--- src/rtl/median_frame_sink_if.sv ---
// Filtered pixel beat from the 2x2 median filter.
// No backpressure: the producer streams one beat per valid.
interface pixel_valid_if;
  logic [23:0] pixel;
  logic        valid;

  modport master (output pixel, output valid);
  modport slave  (input  pixel, input  valid);
endinterface

--- src/rtl/median_frame_sink.sv ---
// Sink after the 2x2 median: drops row 0 / column 0 beats,
// buffers kept pixels in a FWFT FIFO with sof/eol/eof tags.
module median_frame_sink #(
  parameter int IMAGE_LEN    = 1080,
  parameter int IMAGE_HEIGHT = 720,
  parameter int FIFO_DEPTH   = 16
) (
  input  logic          clk,
  input  logic          rst,
  input  logic          start_i,
  pixel_valid_if.slave  pixel_valid_if_i,
  output logic [23:0]   pixel_o,
  output logic          valid_o,
  input  logic          ready_i,
  output logic          sof_o,
  output logic          eol_o,
  output logic          eof_o,
  output logic          done_o,
  output logic          overflow_o
);

  localparam int XW = (IMAGE_LEN > 2) ? $clog2(IMAGE_LEN) : 1;
  localparam int YW = (IMAGE_HEIGHT > 2) ? $clog2(IMAGE_HEIGHT) : 1;
  localparam int AW = $clog2(FIFO_DEPTH);
  localparam int CW = AW + 1;

  localparam logic [XW-1:0] X_LAST = XW'(IMAGE_LEN - 1);
  localparam logic [YW-1:0] Y_LAST = YW'(IMAGE_HEIGHT - 1);
  localparam logic [CW-1:0] FULL_CNT = CW'(FIFO_DEPTH);

  typedef struct packed {
    logic        eof;
    logic        eol;
    logic        sof;
    logic [23:0] pixel;
  } word_t;

  typedef enum logic [1:0] {
    IDLE,
    RUN,
    DRAIN,
    DONE
  } state_t;

  state_t         state;
  logic [XW-1:0]  x;
  logic [YW-1:0]  y;

  word_t          mem [FIFO_DEPTH];
  logic [AW-1:0]  wr_ptr;
  logic [AW-1:0]  rd_ptr;
  logic [CW-1:0]  count;

  logic  beat_in;
  logic  keep;
  logic  empty;
  logic  full;
  logic  pop;
  logic  push;
  logic  drop;
  word_t wr_word;
  word_t rd_word;

  always_comb begin
    beat_in = (state == RUN) && pixel_valid_if_i.valid;
    keep    = beat_in && (x != '0) && (y != '0);
    empty   = (count == '0);
    full    = (count == FULL_CNT);
    pop     = !empty && ready_i;
    // A full FIFO still takes a beat when a pop frees a slot.
    push    = keep && (!full || pop);
    drop    = keep && full && !pop;

    wr_word.pixel = pixel_valid_if_i.pixel;
    wr_word.sof   = (x == XW'(1)) && (y == YW'(1));
    wr_word.eol   = (x == X_LAST);
    wr_word.eof   = (x == X_LAST) && (y == Y_LAST);
  end

  always_ff @(posedge clk or negedge rst) begin
    if (!rst) begin
      state      <= IDLE;
      x          <= '0;
      y          <= '0;
      done_o     <= 1'b0;
      overflow_o <= 1'b0;
    end else begin
      done_o <= 1'b0;
      unique case (state)
        IDLE: begin
          if (start_i) begin
            state      <= RUN;
            x          <= '0;
            y          <= '0;
            overflow_o <= 1'b0;
          end
        end
        RUN: begin
          if (beat_in) begin
            if (x == X_LAST) begin
              x <= '0;
              if (y == Y_LAST) begin
                y     <= '0;
                state <= DRAIN;
              end else begin
                y <= y + YW'(1);
              end
            end else begin
              x <= x + XW'(1);
            end
          end
        end
        DRAIN: begin
          if (empty) begin
            state  <= DONE;
            done_o <= 1'b1;
          end
        end
        DONE: state <= IDLE;
        default: state <= IDLE;
      endcase
      if (drop) overflow_o <= 1'b1;
    end
  end

  always_ff @(posedge clk or negedge rst) begin
    if (!rst) begin
      wr_ptr <= '0;
      rd_ptr <= '0;
      count  <= '0;
    end else begin
      if (push) wr_ptr <= wr_ptr + AW'(1);
      if (pop)  rd_ptr <= rd_ptr + AW'(1);
      unique case ({push, pop})
        2'b10:   count <= count + CW'(1);
        2'b01:   count <= count - CW'(1);
        default: count <= count;
      endcase
    end
  end

  // Storage needs no reset; reads are masked while empty.
  always_ff @(posedge clk) begin
    if (push) mem[wr_ptr] <= wr_word;
  end

  always_comb begin
    rd_word = empty ? '0 : mem[rd_ptr];
    valid_o = !empty;
    pixel_o = rd_word.pixel;
    sof_o   = rd_word.sof;
    eol_o   = rd_word.eol;
    eof_o   = rd_word.eof;
  end

endmodule
--- src/flat_wrapper.sv ---
// flat-port wrapper written by rule: the top's interface ports become plain ports
module median_frame_sink_flat 
#(
  parameter int IMAGE_LEN    = 1080,
  parameter int IMAGE_HEIGHT = 720,
  parameter int FIFO_DEPTH   = 16
)
  (clk, rst, start_i, pixel_o, valid_o, ready_i, sof_o, eol_o, eof_o, done_o, overflow_o, pixel_valid_if_i_pixel, pixel_valid_if_i_valid);
  pixel_valid_if pixel_valid_if_i_i ();
  input  logic clk;
  input  logic rst;
  input  logic start_i;
  output logic [23:0] pixel_o;
  output logic valid_o;
  input  logic ready_i;
  output logic sof_o;
  output logic eol_o;
  output logic eof_o;
  output logic done_o;
  output logic overflow_o;
  input wire logic [$bits(pixel_valid_if_i_i.pixel)-1:0] pixel_valid_if_i_pixel;
  input wire logic [$bits(pixel_valid_if_i_i.valid)-1:0] pixel_valid_if_i_valid;
  assign pixel_valid_if_i_i.pixel = pixel_valid_if_i_pixel;
  assign pixel_valid_if_i_i.valid = pixel_valid_if_i_valid;
  median_frame_sink #(.IMAGE_LEN(IMAGE_LEN), .IMAGE_HEIGHT(IMAGE_HEIGHT), .FIFO_DEPTH(FIFO_DEPTH)) u_core (.clk(clk), .rst(rst), .start_i(start_i), .pixel_valid_if_i(pixel_valid_if_i_i), .pixel_o(pixel_o), .valid_o(valid_o), .ready_i(ready_i), .sof_o(sof_o), .eol_o(eol_o), .eof_o(eof_o), .done_o(done_o), .overflow_o(overflow_o));
endmodule
--- config.mk ---
export PLATFORM = asap7
export DESIGN_NAME = median_frame_sink_flat
export DESIGN_NICKNAME = d
export VERILOG_FILES = /design/src/rtl/median_frame_sink_if.sv /design/src/rtl/median_frame_sink.sv /design/src/flat_wrapper.sv
export SDC_FILE = /design/constraint.sdc
export NUM_CORES = 1
export LEC_CHECK = 0
export BUFFER_PORTS_ARGS = -buffer_cell BUFx4_ASAP7_75t_R
export CORE_ASPECT_RATIO = 1.1
export CORE_MARGIN = 3
export CORE_UTILIZATION = 45
export CORNER = BC
export CTS_CLUSTER_SIZE = 24
export DETAILED_ROUTE_END_ITERATION = 12
export HOLD_SLACK_MARGIN = 15.0
export PLACE_DENSITY_LB_ADDON = 0.1
export SLEW_MARGIN = 15
export SYNTH_ARGS = -nofsm -noshare
export SYNTH_HDL_FRONTEND = slang
export SYNTH_SLANG_ARGS = --single-unit
--- constraint.sdc ---
# times in ps, capacitances in fF
create_clock -name clk -period 290 [get_ports clk]
set_input_delay 14.5 -clock clk [delete_from_list [all_inputs] [get_ports clk]]
set_output_delay 14.5 -clock clk [all_outputs]
set_load 2 [all_outputs]
==> results.md, run 1 <==
* Switching Share at between 30% and 40%
* Layout cell share with drive strength beyond 1 at between 20 and 30%
* H-tree depth at 1
* Startpoint Class: flop
* Mapped Cells at around 2600
* Setup TNS at -514 ps
* Least-Margin Pin Slew at around 140 ps
* Clk pwr share at between 10% and 20%
* Largest fanout on the critical path at 7
* Worst EP required at ~280 ps
* I/O pin count at around 60
* Root buffer cell: BUFx8
* ANT cells at 0
* Worst Path Arrival at around 300 ps
* Fin crit share at 108%
* Violation count after the first detailed-route iteration at roughly 480
* Max-cap violations at 0
* GP Congestion at ~0.55
* Most common cell in the netlist: DFFHQNx1
* CTS sink cnt at 470
* Hold Worst Slack at about 18 ps
* Sequential power share at between 30% and 40%
* Remaining DRCs at 0
* Die ar. at 1090 um2
* FF-to-FF path depth at 8
* Cell Area, Synth at between 300 and 400 um2
* M4 wire length at around 570 um
* Clock skew at 10.2 ps
* WL final at 7780 um
* # rows at 103
* Final WS setup at -24.2 ps
* Peak VDD IR at between 0.01 and 0.015 V
* Layout area overhead at 11.7%
* P_leak at approximately 230 nW
* First-pass GRT wire length at 11600 um
* Syn avg cell area at roughly 0.13 um2
* Critical Path Max Stage Delay at approximately 50 ps
* Crit path launch: u_core.rd_ptr[0]$_DFFE_PN0P_
* I/O Buffers at between 50 and 60
* WS Path Type: flop to output pin
* Final Cell Area at 366 um2
* Main flop type after synthesis: DFFHQNx1
* Syn. warnings at 1
* Drt via density at approximately 7.4
* Largest cells by area after synthesis: DFFHQNx1, NOR2x1, AO21x1
* Vias in the first global route at between 20000 and 25000
* Die Ht at 34.3 um
* CP Capture Point: pixel_o[13]
* Placed Area at between 300 and 400 um2
* Dpl hpwl at between 4000 and 5000 um
* Fmax at 3180 MHz
* Hold WC Path Type: input pin to asynchronous set/reset pin
* FF-to-FF setup slack at approximately 5.6 ps
* GRT Util Overall at a little over 8%
* Worst reg2reg path startpoint: u_core.count[0]$_DFFE_PN0P_
* Internal power at between 10 and 15 mW
* Slew Limit Fails at 0
* Initial Util at ~46%
* Final min period at roughly 310 ps
* Net Sw Power at just over 5 mW
* Via count at 22600
* WL/cell at about 2.6 um
* Die width at approximately 32 um
* Top cell type's share of synthesized area at 38.5%
* Total grt overflow at 0
* Post-synthesis sequential area ratio at 42.9%
* Worst R2R End: u_core.mem[1][2]$_DFFE_PP_
* Reg clk slew, reported paths at about 14 ps
* Core area at 713 um2
* CP endpoint kind: output pin
* Largest net degree at the start of global routing at 65
* M3 wire len at about 3900 um
* Slew headroom at roughly 58%
* Area leader, netlist: DFFHQNx1
* CP max stage cell: DFFASRHQNx1
* Total Power at 15.3 mW
* Number of nets still failing antenna checks after routing at 0
* Top Layer Used: M5
* Synth async-reset ratio at 8.09%
* Number of setup violations in the final report at 27
* Fillers at between 3000 and 4000
* WL M2 at around 3200 um
* Commonest cells post-synth: DFFHQNx1, NOR2x1, AO21x1
* Synth Register Bits at 470
* Num CTS Buffers at 25
* NumNets Final at roughly 2800
* Cell Chain, Critical Path: BUFx10 -> BUFx12f -> BUFx6f -> NAND2x1 -> OA211x2 -> OR3x1 -> AND3x1 -> OA21x2 -> BUFx4
* Comb power frac at 50.2%
* Setup WS pre-CTS at between 20 and 30 ps
* Clock Path Buffers at 3
* Later-pin clock latency in the skew report at ~77 ps
* CTS tree: done
* Status: finished, violations left
* RSZ-0062 raised after global routing: true
* Synth cell types at 38
* Final Hold Vio Count at 0
* Failing checks: negative setup slack
* Pre-antenna DRT Iters at 4
* Power density over the cells at between 40000 and 50000 nW/um2
## metrics by stage
stage,utilization (%),instances
2_1_floorplan,-,2633
3_3_place_gp,46.7,2815
3_5_place_dp,46.7,2815
4_1_cts,50.8,3033
5_1_grt,51.3,3045
6_report,51.3,3045
## layout make-up
| class | count | area (um2) | area share (%) |
|---|---|---|---|
| tap | 258 | 7.52 | 2.06 |
| sequential | 470 | 140 | 38.4 |
| clock inverter | 7 | 0.598 | 0.163 |
| clock buffer | 38 | 10.2 | 2.78 |
| multi-input combinational | 1654 | 157 | 42.9 |
| inverter | 249 | 11.0 | 3.00 |
| tie | 38 | 1.66 | 0.455 |
| timing repair buffer | 331 | 37.6 | 10.3 |
## metal layers
layer / global-route usage (%) / up-vias
M6: 0 / 0
M3: 17.5 / 937
M5: 0.991 / 0
M1: - / 8843
M7: 0 / -
M4: 1.36 / 75
M2: 19.6 / 12800
## registers in the layout, indices dropped and copies added (netlist names)
name / count
u_core.rd_ptr: 4
u_core.mem: 432
u_core.overflow_o: 1
u_core.wr_ptr: 4
u_core.y: 10
u_core.done_o: 1
u_core.state: 2
u_core.count: 5
u_core.x: 11
## critical path: cells and delay by family, from the launching register on
kind,cells,cell delay [ps]
AO/OA/AOI/OAI,2,44
buffers and inverters,4,77
AND/OR/NAND/NOR,3,41
flip-flops,1,49
## cells by family after synthesis
group / after synthesis / share of synthesized area [%]
other: 1 / 0.0134
buffers and inverters: 471 / 9.38
adder cells (fa/ha/maj): 1 / 0.0624
AND/OR/NAND/NOR: 936 / 25.4
AO/OA/AOI/OAI: 699 / 21.4
flip-flops: 470 / 42.9
XOR/XNOR: 18 / 0.882
## placed cells by master (no fill, tap or decap), types with 39 or more instances in the layout
master / instances
OA211x2: 218
DFFHQNx1: 432
BUFx2: 138
BUFx6f: 62
AND3x1: 74
AO21x1: 334
OA21x2: 114
BUFx4: 39
OR3x1: 116
INVx1: 246
BUFx3: 45
NOR2x1: 359
NAND2x1: 312
## power by group through the flow
stage	Clock [mW]	Sequential (mW)	Combinational, mW
final	1.89	5.73	7.70
after detailed placement	0	5.82	6.77
after global routing	1.98	5.80	8.05
after CTS	1.91	5.73	7.47
after floorplan	0	5.73	5.84
after global placement	0	5.81	6.74
## worst min path at each step
| stage | start | end | depth (start not counted) |
|---|---|---|---|
| after floorplan | rst | u_core.count[0]$_DFFE_PN0P_ | 0 |
| after global placement | rst | u_core.y[7]$_DFFE_PN0P_ | 1 |
| after detailed placement | rst | u_core.y[7]$_DFFE_PN0P_ | 1 |
| after CTS | pixel_valid_if_i_pixel[14] | u_core.mem[13][14]$_DFFE_PP_ | 5 |
| after global routing | pixel_valid_if_i_pixel[4] | u_core.mem[13][4]$_DFFE_PP_ | 5 |
| final | rst | u_core.y[7]$_DFFE_PN0P_ | 6 |
## timing repair
| item | in CTS | in global routing |
|---|---|---|
| endpoints found under the hold margin | 452 | 1 |
| resized for setup | 100 | 63 |
| hold buffers | 137 | 1 |
| setup endpoints to repair | 27 | 27 |
| setup buffers | 12 | 1 |
| pin swaps | 30 | 56 |
| gates cloned | 24 | 11 |
Note: power is estimated with default switching activity, not from simulation.
==> inputs of run 2 (changes only) <==
--- a/config.mk
+++ b/config.mk
@@ -5,6 +5,7 @@
 export SDC_FILE = /design/constraint.sdc
 export NUM_CORES = 1
 export LEC_CHECK = 0
+export ABC_AREA = 1
 export BUFFER_PORTS_ARGS = -buffer_cell BUFx4_ASAP7_75t_R
 export CORE_ASPECT_RATIO = 1.1
 export CORE_MARGIN = 3
==> run 2 against run 1 <==
The run still ends with negative setup slack unresolved. Die area down 4.3%. Sequential power down 24%. Clock skew down 0.69 ps. Global-route usage up 0.66 points. First-iteration DRC count down 8.7%. Critical path depth up 1. Register-to-register slack worse by 2 ps.
==> results.md, run 2 <==
* Slew Limit Fails at 0 (unchanged)
* HP Start: pixel_valid_if_i_pixel[9]
* Total grt overflow at 0 (unchanged)
* Worst reg2reg path startpoint: u_core.y[4]$_DFFE_PN0P_ (was u_core.count[0]$_DFFE_PN0P_)
* Most common cell in the netlist: AO21x1 (was DFFHQNx1)
* Max reg flops at 432 (unchanged)
* Final Cell Area at 352 um2 (was 366 um2)
* Pre-antenna DRT Iters at 4 (unchanged)
* Worst Hold End: u_core.mem[8][9]$_DFFE_PP_
* Largest fanout on the critical path at 45 (was 7)
* Root buffer cell: BUFx8 (unchanged)
* Largest cells by area after synthesis: DFFHQNx1, AO21x1, NOR2x1 (was DFFHQNx1, NOR2x1, AO21x1)
* Worst EP required at 276 ps (about the same)
* Largest register by flop count: u_core.mem (unchanged)
* I/O Buffers at 58 (unchanged)
* Clock skew at 9.54 ps (was 10.2 ps)
* Area leader, netlist: DFFHQNx1 (unchanged)
* Cell Area, Synth at 310 um2 (was 327 um2)
* Top flop regs: u_core.mem (432), u_core.x (11), u_core.y (10) (unchanged)
* Drt via density at 8.00 (was 7.44)
* Final Hold Vio Count at 0 (unchanged)
* Worst Path Arrival at 309 ps (was 300 ps)
* Least-Margin Pin Slew at 129 ps (was 135 ps)
* Peak VDD IR at 0.0116 V (was 0.0120 V)
* Syn. warnings at 1 (unchanged)
* WL/cell at 2.94 um (was 2.55 um)
* Initial Util at 45.5% (was 45.9%)
* Fin crit share at 111% (was 108%)
* Commonest non-fill, non-tap cell in the layout: AO21x1 (was DFFHQNx1)
* Hold Worst Slack at 19.4 ps (was 18.4 ps)
* Commonest cells post-synth: AO21x1, DFFHQNx1, NOR2x1 (was DFFHQNx1, NOR2x1, AO21x1)
* Final WS setup at -33.1 ps (was -24.2 ps)
* P_leak at 221 nW (was 229 nW)
* Reg clk slew, reported paths at 26 ps (was 14 ps)
* Layout cell share with drive strength beyond 1 at 29.8% (was 28.8%)
* ANT cells at 0 (unchanged)
* Hold WC Path Type: input pin to flop (was input pin to asynchronous set/reset pin)
* Worst R2R End: u_core.mem[5][19]$_DFFE_PP_ (was u_core.mem[1][2]$_DFFE_PP_)
* Core area at 682 um2 (was 713 um2)
* Synth Register Bits at 470 (unchanged)
* Num CTS Buffers at 25 (unchanged)
* Post-synthesis sequential area ratio at 45.3% (was 42.9%)
* Violation count after the first detailed-route iteration at 440 (was 482)
* Status: finished, violations left (unchanged)
* Main flop type after synthesis: DFFHQNx1 (unchanged)
* WL final at 8200 um (was 7780 um)
* H-tree depth at 1 (unchanged)
* Remaining DRCs at 0 (unchanged)
* Most frequent cells in the layout: AO21x1, DFFHQNx1, NOR2x1 (was DFFHQNx1, NOR2x1, AO21x1)
* Slew headroom at 59.7% (was 57.8%)
* Startpoint Class: flop (unchanged)
* Clock Path Buffers at 3 (unchanged)
* CP endpoint kind: output pin (unchanged)
* Die width at 31.0 um (was 31.7 um)
* FF-to-FF setup slack at 3 ps (was 6 ps)
* Top cell type's share of synthesized area at 40.6% (was 38.5%)
* Setup TNS at -675 ps (was -514 ps)
* Syn avg cell area at 0.133 um2 (was 0.126 um2)
* # rows at 101 (was 103)
* WS Path Type: flop to output pin (unchanged)
* Synth cell types at 40 (was 38)
* CTS tree: done (unchanged)
* Die Ht at 33.5 um (was 34.3 um)
* I/O pin count at 59 (unchanged)
* Mapped Cells at 2336 (was 2596)
* Fillers at 3403 (was 3737)
* Final min period at 323 ps (was 314 ps)
* Dpl hpwl at 4530 um (was 4500 um)
* NumNets Final at 2596 (was 2799)
* Layout area overhead at 13.6% (was 11.7%)
* Fmax at 3090 MHz (was 3180 MHz)
* Power density over the cells at 36000 nW/um2 (was 41900 nW/um2)
* RSZ-0062 raised after global routing: true (unchanged)
* Die ar. at 1040 um2 (was 1090 um2)
* Failing checks: negative setup slack (unchanged)
* Max-cap violations at 0 (unchanged)
* Number of setup violations in the final report at 27 (unchanged)
* CTS sink cnt at 470 (unchanged)
* Placed Area at 318 um2 (was 333 um2)
* GP Congestion at 0.556 (was 0.553)
* Vias in the first global route at 19400 (was 20300)
* Setup WS pre-CTS at 7.26 ps (was 25.2 ps)
* Via count at 22300 (was 22600)
* GRT Util Overall at 8.87% (was 8.21%)
* FF-to-FF path depth at 13 (was 8)
* Hold Crit Depth at 6
* Largest net degree at the start of global routing at 71 (was 65)
* Synth async-reset ratio at 8.09% (unchanged)
* Number of nets still failing antenna checks after routing at 0 (unchanged)
* Later-pin clock latency in the skew report at 77 ps (about the same)
* First-pass GRT wire length at 11700 um (was 11600 um)
[run 2: logic make-up (layout without fill, tap and decap cells)]
kind of cell	after synthesis	count (layout)	share of synthesized area, %
DFF	470	470	45.3
other	1	38	0.0141
AOI/OAI and AO/OA	976	976	30.5
and+or+nand+nor	572	573	16.6
buffers and inverters	303	514	6.87
adders and majority gates	1	1	0.0658
xor gates and xnor gates	13	13	0.672
[run 2: area by class of cell]
| class | instances | area, um2 | share of cell area, % |
|---|---|---|---|
| clock buffers | 41 | 10.9 | 3.08 |
| clock inverters | 5 | 0.437 | 0.124 |
| inverters | 119 | 5.70 | 1.62 |
| multi-input cells | 1563 | 149 | 42.3 |
| flip-flops and latches | 470 | 140 | 39.8 |
| well taps | 202 | 5.89 | 1.67 |
| tie cells | 38 | 1.66 | 0.472 |
| repair buffers | 349 | 38.4 | 10.9 |
[run 2: per-stage QoR]
| step | power [mW] | std cells | utilization (%) |
|---|---|---|---|
| finish | 12.7 | 2787 | 51.7 |
| global route | 13.0 | 2787 | 51.7 |
| CTS | 12.5 | 2760 | 51.0 |
| detailed placement | 9.96 | 2536 | 46.7 |
| global placement | 9.95 | 2536 | 46.7 |
| floorplan | 8.96 | 2373 | - |
[run 2: report_power, final]
part	switching, mW	internal, mW	leakage (nW)
Sequential	0.542	3.82	63.4
Combinational	2.78	3.58	146
Clock	0.901	1.06	11.0
Total	4.22	8.46	221
[run 2: routing by layer]
layer | vias to the layer above | wire [um] | track usage (%)
M7 | - | 0 | 0
M6 | 0 | 0 | 0
M5 | 0 | 141 | 1.17
M4 | 102 | 706 | 1.47
M3 | 1188 | 4010 | 18.7
M2 | 12700 | 3340 | 21.4
M1 | 8302 | - | -
[run 2: worst max-delay path by stage]
stage | from | slack, ps | cells after the start | end
2_1_floorplan | u_core.x[8]$_DFFE_PN0P_ | 31 | 12 | u_core.mem[3][19]$_DFFE_PP_
3_3_place_gp | u_core.y[4]$_DFFE_PN0P_ | 9 | 12 | u_core.mem[3][2]$_DFFE_PP_
3_5_place_dp | u_core.y[4]$_DFFE_PN0P_ | 7 | 12 | u_core.mem[3][2]$_DFFE_PP_
4_1_cts | u_core.rd_ptr[1]$_DFFE_PN0P_ | -29 | 11 | pixel_o[18]
5_1_grt | u_core.rd_ptr[1]$_DFFE_PN0P_ | -38 | 10 | pixel_o[17]
6_report | u_core.rd_ptr[0]$_DFFE_PN0P_ | -33 | 10 | pixel_o[4]
[run 2: what timing repair did]
action / CTS / global route
pin swaps: 24 / 34
cloned: 17 / 11
hold endpoints to repair: 446 / 0
setup buffers: 21 / 17
setup endpoints to repair: 27 / 69
gates resized for setup: 89 / 46
hold buffers: 140 / 0
[run 2: worst max-delay path, cell delays in order, from the launching register on]
cell	delay, ps
DFFASRHQNx1	45
BUFx6f	21
BUFx10	24
AO21x1	23
AO21x1	16
OA21x2	13
OA21x2	12
AO21x1	15
AO21x1	18
AOI21x1	13
BUFx4f	18
==> inputs of run 3 (changes only) <==
--- a/config.mk
+++ b/config.mk
@@ -8,12 +8,11 @@
 export ABC_AREA = 1
 export BUFFER_PORTS_ARGS = -buffer_cell BUFx4_ASAP7_75t_R
 export CORE_ASPECT_RATIO = 1.1
-export CORE_MARGIN = 3
-export CORE_UTILIZATION = 45
+export CORE_UTILIZATION = 62
 export CORNER = BC
 export CTS_CLUSTER_SIZE = 24
 export DETAILED_ROUTE_END_ITERATION = 12
-export HOLD_SLACK_MARGIN = 15.0
+export HOLD_SLACK_MARGIN = 5.0
 export PLACE_DENSITY_LB_ADDON = 0.1
 export SLEW_MARGIN = 15
 export SYNTH_ARGS = -nofsm -noshare
==> run 3 against run 2 <==
The flow still finishes with violations (negative setup slack). Power decreased by 3.4%. Die area decreased by 43%. Combinational power fell by 3.8%. Wire length shrank 11%. Largest cell class unchanged. Highest routed layer unchanged.
==> results.md, run 3 (same netlist as run 2, synthesis figures left out) <==
* Layout area overhead at 11.6% (was 13.6%)
* CTS tree: done (unchanged)
* Num CTS Buffers at 24 (was 25)
* Max reg flops at 432 (unchanged)
* WP buf/inv at 4 (was 3)
* Die ar. at 594 um2 (was 1040 um2)
* Final Cell Area at 346 um2 (was 352 um2)
* Multi-input gate area at 148 um2 (was 149 um2)
* Worst EP required at 276 ps (about the same)
* WS Path Type: flop to output pin (unchanged)
* Power density over the cells at 35400 nW/um2 (was 36000 nW/um2)
* Largest net degree at the start of global routing at 56 (was 71)
* P_leak at 215 nW (was 221 nW)
* Fin crit share at 110% (was 111%)
* Slew headroom at 59.7% (about the same)
* H-tree depth at 1 (unchanged)
* Total grt overflow at 0 (unchanged)
* First-pass GRT wire length at 10900 um (was 11700 um)
* Failing checks: negative setup slack (unchanged)
* CP max stage cell: DFFASRHQNx1 (unchanged)
* Die width at 23.3 um (was 31.0 um)
* RSZ-0062 raised after global routing: true (unchanged)
* Core area at 494 um2 (was 682 um2)
* Peak VDD IR at 0.0140 V (was 0.0116 V)
* Worst Path Arrival at 305 ps (was 309 ps)
* WL final at 7310 um (was 8200 um)
* WL/cell at 2.68 um (was 2.94 um)
* GP Congestion at 0.566 (was 0.556)
* CP endpoint kind: output pin (unchanged)
* Via count at 22000 (was 22300)
* Final WS setup at -29.2 ps (was -33.1 ps)
* Startpoint Class: flop (unchanged)
* Largest fanout on the critical path at 13 (was 45)
* Status: finished, violations left (unchanged)
* Vias in the first global route at 19700 (was 19400)
* Instance count on the critical path at 10 (unchanged)
* Setup TNS at -615 ps (was -675 ps)
* CP top delay family: compound AO/OA/AOI/OAI gates (unchanged)
* Die Ht at 25.5 um (was 33.5 um)
* Slew Limit Fails at 0 (unchanged)
* Violation count after the first detailed-route iteration at 519 (was 440)
* Dpl hpwl at 4280 um (was 4530 um)
* Register area at 140 um2 (unchanged)
* CTS sink cnt at 470 (unchanged)
* Placed Area at 319 um2 (was 318 um2)
* Hold WC Path Type: input pin to asynchronous set/reset pin (was input pin to flop)
* Fillers at 2503 (was 3403)
* I/O Buffers at 58 (unchanged)
* Clock Path Buffers at 3 (unchanged)
* Number of nets still failing antenna checks after routing at 0 (unchanged)
* Least-Margin Pin Slew at 129 ps (about the same)
* NumNets Final at 2573 (was 2596)
* Later-pin clock latency in the skew report at 76 ps (was 77 ps)
* Drt via density at 8.06 (was 8.00)
* Post-Route Utilization at 70.0% (was 51.7%)
* Layout cell share with drive strength beyond 1 at 28.7% (was 29.8%)
* # rows at 86 (was 101)
* I/O pin count at 59 (unchanged)
* Number of setup violations in the final report at 27 (unchanged)
* Commonest non-fill, non-tap cell in the layout: AO21x1 (unchanged)
* Most frequent cells in the layout: AO21x1, DFFHQNx1, NOR2x1 (unchanged)
* Max-cap violations at 0 (unchanged)
* Reg clk slew, reported paths at 19 ps (was 26 ps)
* Final Non-Filler Cells at 2730 (was 2787)
* Clock skew at 8.95 ps (was 9.54 ps)
* Top flop regs: u_core.mem (432), u_core.x (11), u_core.y (10) (unchanged)
* Remaining DRCs at 0 (unchanged)
* Final min period at 319 ps (was 323 ps)
* Cell Chain, Critical Path: BUFx3 -> NOR2x2 -> INVx5 -> BUFx12f -> OA21x2 -> OA21x2 -> AO21x1 -> AO21x1 -> AOI21x1 -> BUFx4f (was BUFx6f -> BUFx10 -> AO21x1 -> AO21x1 -> OA21x2 -> OA21x2 -> AO21x1 -> AO21x1 -> AOI21x1 -> BUFx4f)
* ANT cells at 0 (unchanged)
* Fmax at 3130 MHz (was 3090 MHz)
* Critical Path Max Stage Delay at 54 ps (was 45 ps)
* Initial Util at 62.8% (was 45.5%)
* Pre-antenna DRT Iters at 4 (unchanged)
* Root buffer cell: BUFx8 (unchanged)
* Inst Count DP at 2525 (was 2536)
* Final Hold Vio Count at 0 (unchanged)
* GRT Util Overall at 14.5% (was 8.87%)
* Largest register by flop count: u_core.mem (unchanged)
* FF-to-FF path depth at 11 (was 13)
==> run 3: changes by cell type in the layout (fill, tap and decap cells not counted), moves of 4 or more <==
cell and change:
BUFx24 -4, BUFx3 +14, BUFx10 -6, BUFx2 -26, BUFx16f -7, BUFx6f +7
NAND2x2 -5, NAND2x1 +5, BUFx4f -6
==> run 3: power breakdown <==
group / switching (mW) / internal, mW
Sequential: 0.554 / 3.82
Clock: 0.854 / 0.898
Combinational: 2.67 / 3.45
Total: 4.08 / 8.17
==> run 3: area by class of cell <==
class | instances | share of cell area, %
multi-input combinational | 1562 | 42.9
sequential | 470 | 40.6
timing repair buffer | 326 | 10.1
clock buffer | 38 | 2.68
inverter | 119 | 1.63
tap | 172 | 1.45
tie | 38 | 0.480
clock inverter | 3 | 0.156
timing repair inverter | 2 | 0.0421
==> run 3: final timing paths <==
path	startpoint	end	slack, ps
worst max-delay path	u_core.rd_ptr[1]$_DFFE_PN0P_	pixel_o[2]	-29
worst min-delay path	rst	u_core.done_o$_DFF_PN0_	11
worst max register to register	u_core.count[2]$_DFFE_PN0P_	u_core.mem[9][2]$_DFFE_PP_	4
worst min register to register	u_core.mem[2][24]$_DFFE_PP_	u_core.mem[2][24]$_DFFE_PP_	44
max in group asynchronous	rst	u_core.y[5]$_DFFE_PN0P_	243
min in group clk	pixel_valid_if_i_pixel[6]	u_core.mem[2][6]$_DFFE_PP_	11
==> run 3: tightest hold or removal path: cells and delay by family <==
kind | cells | cell delay (ps)
buffers and inverters | 5 | 103
==> run 3: what timing repair did <==
action                                  4_1_cts  5_1_grt
pin swaps                                    22       19
gates cloned                                 13        3
endpoints found under the setup margin       27       42
hold buffers                                109        0
endpoints found under the hold margin       437        0
resized for setup                            75       24
setup buffers                                25       15
==> run 3: per-stage QoR <==
stage	power [mW]	setup slack (ps)	hold WS, ps
global placement	9.88	14.4	28.9
finish	12.3	-29.2	10.8
detailed placement	9.91	13.1	29.5
global route	12.5	-36.3	8.59
floorplan	8.96	31.4	-2.40
CTS	12.1	-24.2	8.23
==> run 3: routing by layer <==
metal | routed length, um | vias up | GRT usage, %
M6 | 0 | 0 | 0
M1 | - | 8251 | -
M7 | 0 | - | 0
M4 | 827 | 116 | 2.03
M5 | 130 | 0 | 1.96
M2 | 2610 | 12200 | 34.3
M3 | 3750 | 1471 | 31.6
